[config.mk]
export PLATFORM = asap7
export DESIGN_NAME = rv_pc_fetch_flat
export DESIGN_NICKNAME = d
export VERILOG_FILES = /design/src/rtl/rv_pc_fetch_if.sv /design/src/rtl/rv_pc_fetch.sv /design/src/flat_wrapper.sv
export SDC_FILE = /design/constraint.sdc
export NUM_CORES = 1
export LEC_CHECK = 0
export ABC_AREA = 1
export ABC_CLOCK_PERIOD_IN_PS = 200
export BUFFER_PORTS_ARGS = -buffer_cell BUFx2_ASAP7_75t_R
export CORE_ASPECT_RATIO = 1.25
export CORE_MARGIN = 1
export CORE_UTILIZATION = 47
export CORNER = BC
export CTS_BUF_LIST = BUFx8_ASAP7_75t_R
export DETAILED_ROUTE_END_ITERATION = 12
export PLACE_DENSITY_LB_ADDON = 0.12
export SYNTH_ARGS = -nofsm -noshare
export SYNTH_HDL_FRONTEND = slang
export SYNTH_SLANG_ARGS = --single-unit
[constraint.sdc]
# times in ps, capacitances in fF
create_clock -name clk -period 200 [get_ports clk]
set_input_delay 40 -clock clk [delete_from_list [all_inputs] [get_ports clk]]
set_output_delay 40 -clock clk [all_outputs]
set_load 1 [all_outputs]
[src/rtl/rv_pc_fetch_if.sv]
// Instruction-memory request/response bus between the fetch sequencer (master)
// and instruction memory (slave). Single outstanding request.
interface rv_pc_fetch_if #(
    parameter int ADDR_W = 32
);
    logic              imem_req;
    logic [ADDR_W-1:0] imem_addr;
    logic              imem_gnt;
    logic              imem_rvalid;
    logic [31:0]       imem_rdata;

    modport master (
        output imem_req, imem_addr,
        input  imem_gnt, imem_rvalid, imem_rdata
    );

    modport slave (
        input  imem_req, imem_addr,
        output imem_gnt, imem_rvalid, imem_rdata
    );
endinterface

[src/rtl/rv_pc_fetch.sv]
// PC register and single-outstanding instruction-fetch sequencer.
// Optional performance counters enabled by defining RV_PC_FETCH_PERF_EN.
module rv_pc_fetch #(
    parameter logic [31:0] RESET_PC = 32'h0000_0000,
    parameter int          ADDR_W   = 32
) (
    input  logic                clk,
    input  logic                rst_n,
    input  logic [ADDR_W-1:0]   nextpc,
    input  logic                pc_update,
    output logic [ADDR_W-1:0]   pc,
    rv_pc_fetch_if.master       imem,
    output logic                inst_valid,
    output logic [31:0]         inst,
    output logic                fetch_err,
    output logic [31:0]         perf_fetch_cnt,
    output logic [31:0]         perf_stall_cnt
);

    typedef enum logic [1:0] {
        S_REQ   = 2'd0,
        S_WAIT  = 2'd1,
        S_VALID = 2'd2,
        S_ERR   = 2'd3
    } state_t;

    state_t state;

    // Request is a pure decode of state; address is the PC itself, so it
    // cannot move while a request is pending.
    assign imem.imem_req  = (state == S_REQ);
    assign imem.imem_addr = pc;

    always_ff @(posedge clk) begin
        if (!rst_n) begin
            state      <= S_REQ;
            pc         <= ADDR_W'(RESET_PC);
            inst       <= '0;
            inst_valid <= 1'b0;
            fetch_err  <= 1'b0;
        end else begin
            case (state)
                S_REQ: begin
                    if (imem.imem_gnt) state <= S_WAIT;
                end
                S_WAIT: begin
                    if (imem.imem_rvalid) begin
                        inst       <= imem.imem_rdata;
                        inst_valid <= 1'b1;
                        state      <= S_VALID;
                    end
                end
                S_VALID: begin
                    if (pc_update) begin
                        inst_valid <= 1'b0;
                        if (nextpc[1:0] == 2'b00) begin
                            pc    <= nextpc;
                            state <= S_REQ;
                        end else begin
                            // Misaligned target is fatal until reset; PC keeps
                            // the faulting instruction's address.
                            fetch_err <= 1'b1;
                            state     <= S_ERR;
                        end
                    end
                end
                S_ERR: begin
                    inst_valid <= 1'b0;
                    fetch_err  <= 1'b1;
                end
                default: state <= S_REQ;
            endcase
        end
    end

`ifdef RV_PC_FETCH_PERF_EN
    logic fetch_evt, stall_evt;

    assign fetch_evt = (state == S_WAIT) &&  imem.imem_rvalid;
    assign stall_evt = ((state == S_REQ)  && !imem.imem_gnt) ||
                       ((state == S_WAIT) && !imem.imem_rvalid);

    always_ff @(posedge clk) begin
        if (!rst_n) begin
            perf_fetch_cnt <= '0;
            perf_stall_cnt <= '0;
        end else begin
            if (fetch_evt) perf_fetch_cnt <= perf_fetch_cnt + 32'd1;
            if (stall_evt) perf_stall_cnt <= perf_stall_cnt + 32'd1;
        end
    end
`else
    assign perf_fetch_cnt = '0;
    assign perf_stall_cnt = '0;
`endif

endmodule

[src/flat_wrapper.sv]
// flat-port wrapper written by rule: the top's interface ports become plain ports
module rv_pc_fetch_flat 
#(
    parameter logic [31:0] RESET_PC = 32'h0000_0000,
    parameter int          ADDR_W   = 32
)
  (clk, rst_n, nextpc, pc_update, pc, inst_valid, inst, fetch_err, perf_fetch_cnt, perf_stall_cnt, imem_imem_req, imem_imem_addr, imem_imem_gnt, imem_imem_rvalid, imem_imem_rdata);
  rv_pc_fetch_if #(.ADDR_W(ADDR_W)) imem_i ();
  input  logic clk;
  input  logic rst_n;
  input  logic [ADDR_W-1:0] nextpc;
  input  logic pc_update;
  output logic [ADDR_W-1:0] pc;
  output logic inst_valid;
  output logic [31:0] inst;
  output logic fetch_err;
  output logic [31:0] perf_fetch_cnt;
  output logic [31:0] perf_stall_cnt;
  output wire logic [$bits(imem_i.imem_req)-1:0] imem_imem_req;
  output wire logic [$bits(imem_i.imem_addr)-1:0] imem_imem_addr;
  input wire logic [$bits(imem_i.imem_gnt)-1:0] imem_imem_gnt;
  input wire logic [$bits(imem_i.imem_rvalid)-1:0] imem_imem_rvalid;
  input wire logic [$bits(imem_i.imem_rdata)-1:0] imem_imem_rdata;
  assign imem_imem_req = imem_i.imem_req;
  assign imem_imem_addr = imem_i.imem_addr;
  assign imem_i.imem_gnt = imem_imem_gnt;
  assign imem_i.imem_rvalid = imem_imem_rvalid;
  assign imem_i.imem_rdata = imem_imem_rdata;
  rv_pc_fetch #(.RESET_PC(RESET_PC), .ADDR_W(ADDR_W)) u_core (.clk(clk), .rst_n(rst_n), .nextpc(nextpc), .pc_update(pc_update), .pc(pc), .imem(imem_i), .inst_valid(inst_valid), .inst(inst), .fetch_err(fetch_err), .perf_fetch_cnt(perf_fetch_cnt), .perf_stall_cnt(perf_stall_cnt));
endmodule
==> reports/qor.txt, run 1 <==
Worst EP arrival: 142 ps
htree depth: 3
DP Wirelength: 828 um
initial core utilization: 48.0%
first-pass GRT wire length: 1.61 mm
Mean Syn Cell Area: 0.118 um2
CTS sink count: 68
Hold Path Class: input port to flop
Core Box Area: 108 um2
Crit path max-delay family: flip-flops
synth warn: 1
GRT Overall Usage: 7.77%
average routed wire per standard cell: 1.49 um
Iter 0 DRT Violations: 45
post-placement cell count: 648
kind of critical path: flop to output pin
max-slew violations: 0
Final ANT Viol Nets: 0
fin crit share: 91.1%
Hold Vio Cnt, Final: 0
VDD IR-drop max: 10.2 mV
Port Buf Inserts: 167
DR vias/cell: 5.30
clock root cell: BUFx8
post-route minimum period: 182 ps
outcome: finished, final reports clean
Clock transition at path regs: 11 ps
Layout area overhead: 21.4%
crit end category: output pin
Final #Nets: 642
Worst-Skew Late Latency: 39 ps
setup_tns: 0 ps
largest net degree at the start of global routing: 43
total iterations of the first detailed-routing run: 3
RSZ-0062 raised after global routing: no
Die Wd: 11.4 um
Buf+Inv Stages, Crit Path: 2
number of global-route vias before repair: 3668
via count: 3512
Worst Clk Skew: 1.75 ps
worst path required time: 160 ps
proportion of layout cells with a drive suffix above 1: 39.7%
diode count: 0
gr ovfl total: 0
Power per Cell Area: 26800 nW/um2
max-cap violations: 0
Ports: 232
max_slew headroom: 76.3%
Post-CTS Setup Inserts: 0
slowest stage delay, CP: 48 ps
slowest CP cell: DFFHQNx1
hold buffers post-CTS: 0
actual slew at the worst max-slew pin: 75.9 ps
crit path launch type: flop
sequential area share after synthesis: 38.1%
cts bufs inserted: 9
post-route insts no fill: 663
worst-path fanout max: 5
CP Cell Sequence: BUFx3, AND2x2, BUFx2
Synth Instances: 440
clock buffer depth: 2
DIE HEIGHT: 13.8 um
# DRC: 0
total wire length: 991 um
Pleak: 35.7 nW
Std-Cell Rows: 43
Yosys cell types: 21
Post-CTS Resized: 0
CTS tree: done
post-layout util: 58.3%
die area: 157 um2
Post-Synthesis Cell Area: 52.1 um2
Final setup viols: 0
#FFs+latches synth: 68
Peak Freq: 5.49 GHz
Placer Congestion: 0.543
==> cell usage in the layout (no fill, tap or decap) <==
cell type and count:
NOR2x1 32, AND3x1 2, BUFx8 11, BUFx6f 7, NOR2x2 1, NAND2x2 2
BUFx2 167, INVx2 2, AOI21x1 36, INVx1 72, AND2x2 33, AO21x1 1
TIELOx1 64, BUFx3 3, NAND2x1 6, INVx3 1, NAND3x2 1, OAI21x1 66
DFFHQNx1 68, NAND3x1 1, INVx5 1
==> report_power, final <==
group	leakage, nW	internal (mW)	switching, mW
registers	11.1	0.665	0.0661
clock network	1.77	0.253	0.180
logic	22.8	0.237	0.292
==> Yosys cell counts (all sizes together) <==
library cell,n,area [um2]
BUF,118,9.70
INV,72,3.24
DFFHQN,68,19.8
OAI21,66,7.70
AOI21,36,4.20
AND2,33,2.89
NOR2,33,2.95
NAND2,8,0.816
AND3,2,0.175
NAND3,2,0.452
AO21,1,0.0875
TIELO,1,0.0437
==> final timing paths <==
check	start	endpoint	slack, ps	cells after the start
hold reg to reg	u_core.inst[9]	u_core.inst[9]	36	1
hold / removal	nextpc[2]	u_core.imem.imem_addr[2]	14	3
setup / recovery	u_core.state[0]	imem_imem_req	18	3
setup reg to reg	u_core.state[1]	u_core.inst[14]	28	6
==> through the flow <==
stage | instance area [um2] | power [mW] | setup slack, ps | hold WS [ps]
floorplan | 54.8 | 1.19 | 42.7 | 35.1
global placement | 61.1 | 1.28 | 31.0 | 35.8
detailed placement | 61.1 | 1.28 | 28.9 | 36.1
CTS | 63.2 | 1.71 | 15.6 | 12.8
global route | 63.2 | 1.76 | 11.8 | 12.3
finish | 63.2 | 1.69 | 17.8 | 13.6
==> cells by family after synthesis <==
kind of cell / count (synthesis) / share of synthesized area, %
AO/OA/AOI/OAI: 103 / 23.0
flip-flops: 68 / 38.1
other: 1 / 0.0840
AND/OR/NAND/NOR: 78 / 14.0
buffers and inverters: 190 / 24.8
==> state kept, by name, indices dropped and copies added, names as in the netlist <==
register,count
u_core.fetch_err,1
u_core.imem.imem_addr,32
u_core.inst,32
u_core.inst_valid,1
u_core.state,2
==> layer usage <==
layer	routed length [um]	track usage, %
M7	0	0
M6	0	0
M5	111	5.62
M3	402	13.1
M2	357	15.1
M4	118	5.20
==> worst reg2reg max path, stage by stage (launching register included) <==
cell	delay [ps]
DFFHQNx1	55
NAND2x2	22
INVx3	10
NAND2x2	14
BUFx3	33
OAI21x1	17
AOI21x1	11
==> area by class of cell <==
cell class	instances	area, um2
fillers	642	45.2
flip-flops and latches	68	19.8
multi-input cells	181	19.3
repair buffers	177	13.5
inverters	72	3.24
tie cells	64	2.80
well taps	86	2.51
clock buffers	11	1.92
clock inverters	4	0.204
No activity file was read; power rests on OpenSTA's default activity.
==> run 2, diff against run 1 <==
==> constraint.sdc (replaced) <==
# times in ps, capacitances in fF
create_clock -name clk -period 200 [get_ports clk]
set_input_delay 0 -clock clk [delete_from_list [all_inputs] [get_ports clk]]
set_output_delay 0 -clock clk [all_outputs]
set_load 1 [all_outputs]
==> run 2 against run 1 <==
Effect of this change: register-to-register slack worse by 12 ps; non-clock buffer count is 194 higher; sequential share of layout area down 5.8 points; largest power group unchanged; clock skew up 0.056 ps; sequential power barely moved; worst setup slack lost 1.7 ps; die area is the same; worst hold slack worse by 14 ps; critical endpoint is now u_core.inst[11]; final cell count is 29% higher; highest routed layer unchanged; core utilization increased by 13 points.
==> reports/qor.txt, run 2 (synthesis results as in run 1) <==
DIE HEIGHT: 13.8 um (unchanged)
switching pwr: 584 uW (was 538 uW)
Power per Cell Area: 24000 nW/um2 (was 26800 nW/um2)
Final setup viols: 0 (unchanged)
slowest stage delay, CP: 56 ps (was 48 ps)
Std-Cell Rows: 43 (unchanged)
Design Power: 1.86 mW (was 1.69 mW)
Iter 0 DRT Violations: 66 (was 45)
CTS tree: done (unchanged)
VDD IR-drop max: 12.7 mV (was 10.2 mV)
GRT Overall Usage: 9.05% (was 7.77%)
Buf+Inv Stages, Crit Path: 3 (was 2)
worst path required time: 230 ps (was 160 ps)
via count: 4493 (was 3512)
total iterations of the first detailed-routing run: 2 (was 3)
fill cell count: 576 (was 642)
outcome: finished, final reports clean (unchanged)
Peak Freq: 5.44 GHz (was 5.49 GHz)
clock power share: 26.5% (was 25.6%)
Ports: 232 (unchanged)
actual slew at the worst max-slew pin: 89.3 ps (was 75.9 ps)
kind of critical path: flop to flop (was flop to output pin)
Layout area overhead: 49.1% (was 21.4%)
gr ovfl total: 0 (unchanged)
Worst Clk Skew: 1.80 ps (was 1.75 ps)
Placer Congestion: 0.540 (was 0.543)
Clock transition at path regs: 11 ps (about the same)
crit path launch type: flop (unchanged)
Port Buf Inserts: 167 (unchanged)
post-placement cell count: 648 (unchanged)
Comb pwr share: 34.3% (was 31.2%)
Top cell by count, worst path: NAND2x2
first-pass GRT wire length: 1.88 mm (was 1.61 mm)
Die Wd: 11.4 um (unchanged)
worst-path fanout max: 30 (was 5)
max-slew violations: 0 (unchanged)
Final ANT Viol Nets: 0 (unchanged)
post-route minimum period: 184 ps (was 182 ps)
Sequential Power Share: 39.3% (was 43.2%)
DR vias/cell: 5.24 (was 5.30)
Pleak: 44.8 nW (was 35.7 nW)
Worst EP arrival: 213 ps (was 142 ps)
commonest cells after routing, fill and taps aside: BUFx2 (361), INVx1 (70), DFFHQNx1 (68) (was BUFx2 (167), INVx1 (72), DFFHQNx1 (68))
Post-CTS Setup Inserts: 0 (unchanged)
RSZ-0062 raised after global routing: no (unchanged)
fin crit share: 91.9% (was 91.1%)
max-cap violations: 0 (unchanged)
Hold Vio Cnt, Final: 0 (unchanged)
Hold Path Class: input port to flop (unchanged)
total wire length: 1.22 mm (was 991 um)
DP Wirelength: 815 um (was 828 um)
max_slew headroom: 72.1% (was 76.3%)
setup_tns: 0 ps (unchanged)
# DRC: 0 (unchanged)
diode count: 0 (unchanged)
Crit path max-delay family: flip-flops (unchanged)
crit end category: flop (was output pin)
CP Cell Sequence: NAND2x2, INVx3, NAND2x2, BUFx6f, OAI21x1, BUFx2, AOI21x1 (was BUFx3, AND2x2, BUFx2)
most common cell after layout, fill and taps aside: BUFx2 (unchanged)
Final #Nets: 836 (was 642)
Worst-Skew Late Latency: 40 ps (was 39 ps)
htree depth: 3 (unchanged)
clock root cell: BUFx8 (unchanged)
Sw Share: 31.3% (was 31.8%)
proportion of layout cells with a drive suffix above 1: 55.2% (was 39.7%)
CTS sink count: 68 (unchanged)
clock buffer depth: 2 (unchanged)
Pint: 1.28 mW (was 1.15 mW)
die area: 157 um2 (unchanged)
cts bufs inserted: 9 (unchanged)
initial core utilization: 48.0% (unchanged)
number of global-route vias before repair: 4325 (was 3668)
slowest CP cell: DFFHQNx1 (unchanged)
largest net degree at the start of global routing: 31 (was 43)
average routed wire per standard cell: 1.42 um (was 1.49 um)
Core Box Area: 108 um2 (unchanged)
post-route insts no fill: 858 (was 663)
run 2: cell types whose count changed in the layout (fill, tap and decap cells not counted), moves of 2 or more:
cell,change
INVx1,-2
BUFx2,+194
BUFx6f,-2
BUFx3,+2
BUFx8,+2
run 2: final timing paths:
check                  startpoint  cells after the start                   endpoint  slack, ps
setup / recovery  u_core.state[1]                      7            u_core.inst[11]         16
hold / removal         nextpc[22]                      5  u_core.imem.imem_addr[22]       0.02
setup reg to reg  u_core.state[1]                      7            u_core.inst[11]         16
hold reg to reg   u_core.inst[24]                      1            u_core.inst[24]         36
run 2: final cells by class:
type / instances / area (um2) / share of cell area [%]
multi-input cells: 181 / 19.3 / 24.8
well taps: 86 / 2.51 / 3.23
clock inverters: 3 / 0.219 / 0.282
inverters: 72 / 3.24 / 4.17
repair buffers: 371 / 27.5 / 35.4
tie cells: 64 / 2.80 / 3.61
flip-flops and latches: 68 / 19.8 / 25.5
clock buffers: 13 / 2.27 / 2.93
run 2: routing by layer:
layer | wire length (um) | track usage (%)
M3 | 579 | 17.0
M5 | 103 | 5.49
M2 | 397 | 16.8
M7 | 0 | 0
M4 | 140 | 5.63
M6 | 0 | 0
run 2: per-stage QoR:
stage	hold slack [ps]	util, %	worst slack, ps	area, um2
3_3_place_gp	16.2	56.2	32.3	61.0
3_5_place_dp	16.6	56.2	29.7	61.0
4_1_cts	-25.7	67.7	21.2	73.4
5_1_grt	-0.106	71.6	9.49	77.6
6_report	0.0249	71.6	16.2	77.6
2_1_floorplan	2.42	-	42.7	54.8
run 2: worst min-delay path, cell delays in order:
cell	delay, ps
BUFx2	11
BUFx2	12
BUFx2	13
OAI21x1	8
NOR2x1	7
run 2: power by group through the flow:
stage | combinational [mW] | sequential (mW) | clock [mW]
finish | 0.639 | 0.732 | 0.493
floorplan | 0.452 | 0.739 | 0
global placement | 0.532 | 0.747 | 0
CTS | 0.603 | 0.732 | 0.500
global route | 0.674 | 0.737 | 0.515
detailed placement | 0.534 | 0.748 | 0
run 2: timing repair:
action,in CTS,in global routing
gates resized for setup,0,0
hold buffers,136,58
endpoints found under the hold margin,66,21
==> run 3, diff against run 2 <==
--- a/config.mk
+++ b/config.mk
@@ -10,7 +10,7 @@
 export BUFFER_PORTS_ARGS = -buffer_cell BUFx2_ASAP7_75t_R
 export CORE_ASPECT_RATIO = 1.25
 export CORE_MARGIN = 1
-export CORE_UTILIZATION = 47
+export CORE_UTILIZATION = 46
 export CORNER = BC
 export CTS_BUF_LIST = BUFx8_ASAP7_75t_R
 export DETAILED_ROUTE_END_ITERATION = 12
==> run 3 against run 2 <==
Effect of this change: the run now ends with hold timing unresolved; routed wire length down 1.1%; clock skew is 0.65 ps higher; worst setup slack gained 2.0 ps; sequential share of layout area up 0.28 points; flip-flop and latch count unchanged; die area is 1.8% higher; largest power group unchanged.
==> reports/qor.txt, run 3 (synthesis results as in run 1) <==
Die Wd: 11.5 um (was 11.4 um)
clock buffer depth: 2 (unchanged)
clock root cell: BUFx8 (unchanged)
Final ANT Viol Nets: 0 (unchanged)
setup slack, reg-to-reg: 18 ps (was 16 ps)
first-pass GRT wire length: 1.87 mm (was 1.88 mm)
Sequential Power Share: 41.0% (was 39.3%)
Peak Freq: 5.50 GHz (was 5.44 GHz)
diode count: 0 (unchanged)
M4 wire length: 129 um (was 140 um)
WL M2: 408 um (was 397 um)
hold_sp: imem_imem_rdata[11] (was nextpc[22])
GRT Overall Usage: 8.89% (was 9.05%)
Hold Vio Cnt, Final: 1 (was 0)
max-cap violations: 0 (unchanged)
Clock transition at path regs: 11 ps (about the same)
Ports: 232 (unchanged)
clock power share: 23.4% (was 26.5%)
Port Buf Inserts: 167 (unchanged)
failing checks: hold timing
Worst EP arrival: 211 ps (was 213 ps)
Final setup viols: 0 (unchanged)
Worst R2R Path Depth: 7 (unchanged)
commonest cells after routing, fill and taps aside: BUFx2 (353), INVx1 (72), DFFHQNx1 (68) (was BUFx2 (361), INVx1 (70), DFFHQNx1 (68))
Pint: 1.21 mW (was 1.28 mW)
number of global-route vias before repair: 4371 (was 4325)
worst path required time: 230 ps (about the same)
setup_tns: 0 ps (unchanged)
Final #Nets: 831 (was 836)
Pleak: 44.1 nW (was 44.8 nW)
Comb pwr share: 35.7% (was 34.3%)
CTS tree: done (unchanged)
post-placement cell area: 61.2 um2 (was 61.0 um2)
Post-Layout Inst Area: 76.8 um2 (was 77.6 um2)
Worst-Skew Late Latency: 40 ps (about the same)
CTS sink count: 68 (unchanged)
worst-path fanout max: 15 (was 30)
Iter 0 DRT Violations: 54 (was 66)
most common cell after layout, fill and taps aside: BUFx2 (unchanged)
post-route minimum period: 182 ps (was 184 ps)
DP Wirelength: 842 um (was 815 um)
RSZ-0062 raised after global routing: no (unchanged)
Core Box Area: 110 um2 (was 108 um2)
Sw Share: 32.2% (was 31.3%)
hold slack final: -0.0705 ps (was 0.0249 ps)
hold path depth: 5 (unchanged)
max-slew violations: 0 (unchanged)
total wire length: 1.21 mm (was 1.22 mm)
Design Power: 1.79 mW (was 1.86 mW)
# DRC: 0 (unchanged)
Place WS: 29.6 ps (was 29.7 ps)
Std-Cell Rows: 43 (unchanged)
crit path launch type: flop (unchanged)
switching pwr: 575 uW (was 584 uW)
average routed wire per standard cell: 1.42 um (about the same)
htree depth: 3 (unchanged)
outcome: complete, but fails checks (was finished, final reports clean)
Layout area overhead: 47.5% (was 49.1%)
Power per Cell Area: 23300 nW/um2 (was 24000 nW/um2)
reg2reg start: u_core.state[1] (unchanged)
via count: 4390 (was 4493)
max_slew headroom: 73.2% (was 72.1%)
Final WS setup: 18.2 ps (was 16.2 ps)
crit end category: flop (unchanged)
actual slew at the worst max-slew pin: 85.7 ps (was 89.3 ps)
DR vias/cell: 5.16 (was 5.24)
largest net degree at the start of global routing: 22 (was 31)
Placer Congestion: 0.534 (was 0.540)
Hold EP: u_core.inst[11] (was u_core.imem.imem_addr[22])
proportion of layout cells with a drive suffix above 1: 54.5% (was 55.2%)
initial core utilization: 47.5% (was 48.0%)
die area: 160 um2 (was 157 um2)
fin crit share: 90.9% (was 91.9%)
cts bufs inserted: 9 (unchanged)
reg2reg end: u_core.inst[21] (was u_core.inst[11])
Worst Clk Skew: 2.45 ps (was 1.80 ps)
M3 wire length: 569 um (was 579 um)
gr ovfl total: 0 (unchanged)
Hold Path Class: input port to flop (unchanged)
VDD IR-drop max: 10.5 mV (was 12.7 mV)
DIE HEIGHT: 13.9 um (was 13.8 um)
total iterations of the first detailed-routing run: 3 (was 2)
kind of critical path: flop to flop (unchanged)
run 3: changes by cell type in the layout (fill, tap and decap cells not counted), sizes merged:
cell | before | now
BUF | 384 | 376
INV | 75 | 76
run 3: cell type report:
class                   count  area (um2)
tie cells                  64        2.80
flip-flops and latches     68        19.8
inverters                  72        3.24
well taps                  86        2.51
repair buffers            366        27.2
clock inverters             4       0.233
fillers                   572        32.9
clock buffers              10        1.75
multi-input cells         181        19.3
run 3: critical path: stages (launching register included):
cell	delay [ps]
DFFHQNx1	56
NAND2x2	22
INVx3	10
NAND2x2	13
BUFx3	31
OAI21x1	10
BUFx2	18
AOI21x1	9
run 3: metal layers:
metal  GRT usage (%)  vias to the layer above  part of all wire (%)
M5              4.92                        0                   8.4
M4              5.30                      139                    11
M1                 -                     1816                     -
M2              16.2                     2131                    34
M7                 0                        -                     0
M6                 0                        0                     0
M3              17.4                      304                    47
run 3: timing repair:
item | CTS | global route
hold endpoints to repair | 66 | 20
setup buffers | 0 | 0
hold buffers | 135 | 51
gates resized for setup | 0 | 0
run 3: how the worst max path moves through the flow:
stage | start | end | slack (ps) | cells after the start
final | u_core.state[1] | u_core.inst[21] | 18 | 7
after global placement | u_core.state[1] | u_core.inst[22] | 33 | 6
after CTS | u_core.state[1] | u_core.inst[22] | 20 | 7
after global routing | u_core.state[1] | u_core.inst[24] | 9 | 7
after detailed placement | u_core.state[1] | u_core.imem.imem_addr[9] | 30 | 5
after floorplan | u_core.state[1] | u_core.inst[23] | 43 | 7
run 3: metrics by stage:
stage          cells  utilization, %
5_1_grt          851            70.0
4_1_cts          800            66.6
2_1_floorplan    503               -
6_report         851            70.0
3_3_place_gp     651            55.8
3_5_place_dp     651            55.8
run 3: power by group through the flow:
stage | logic, mW | clock network (mW) | registers, mW
after floorplan | 0.452 | 0 | 0.739
after global placement | 0.535 | 0 | 0.747
after detailed placement | 0.539 | 0 | 0.748
after CTS | 0.608 | 0.424 | 0.731
after global routing | 0.671 | 0.437 | 0.737
final | 0.637 | 0.417 | 0.731
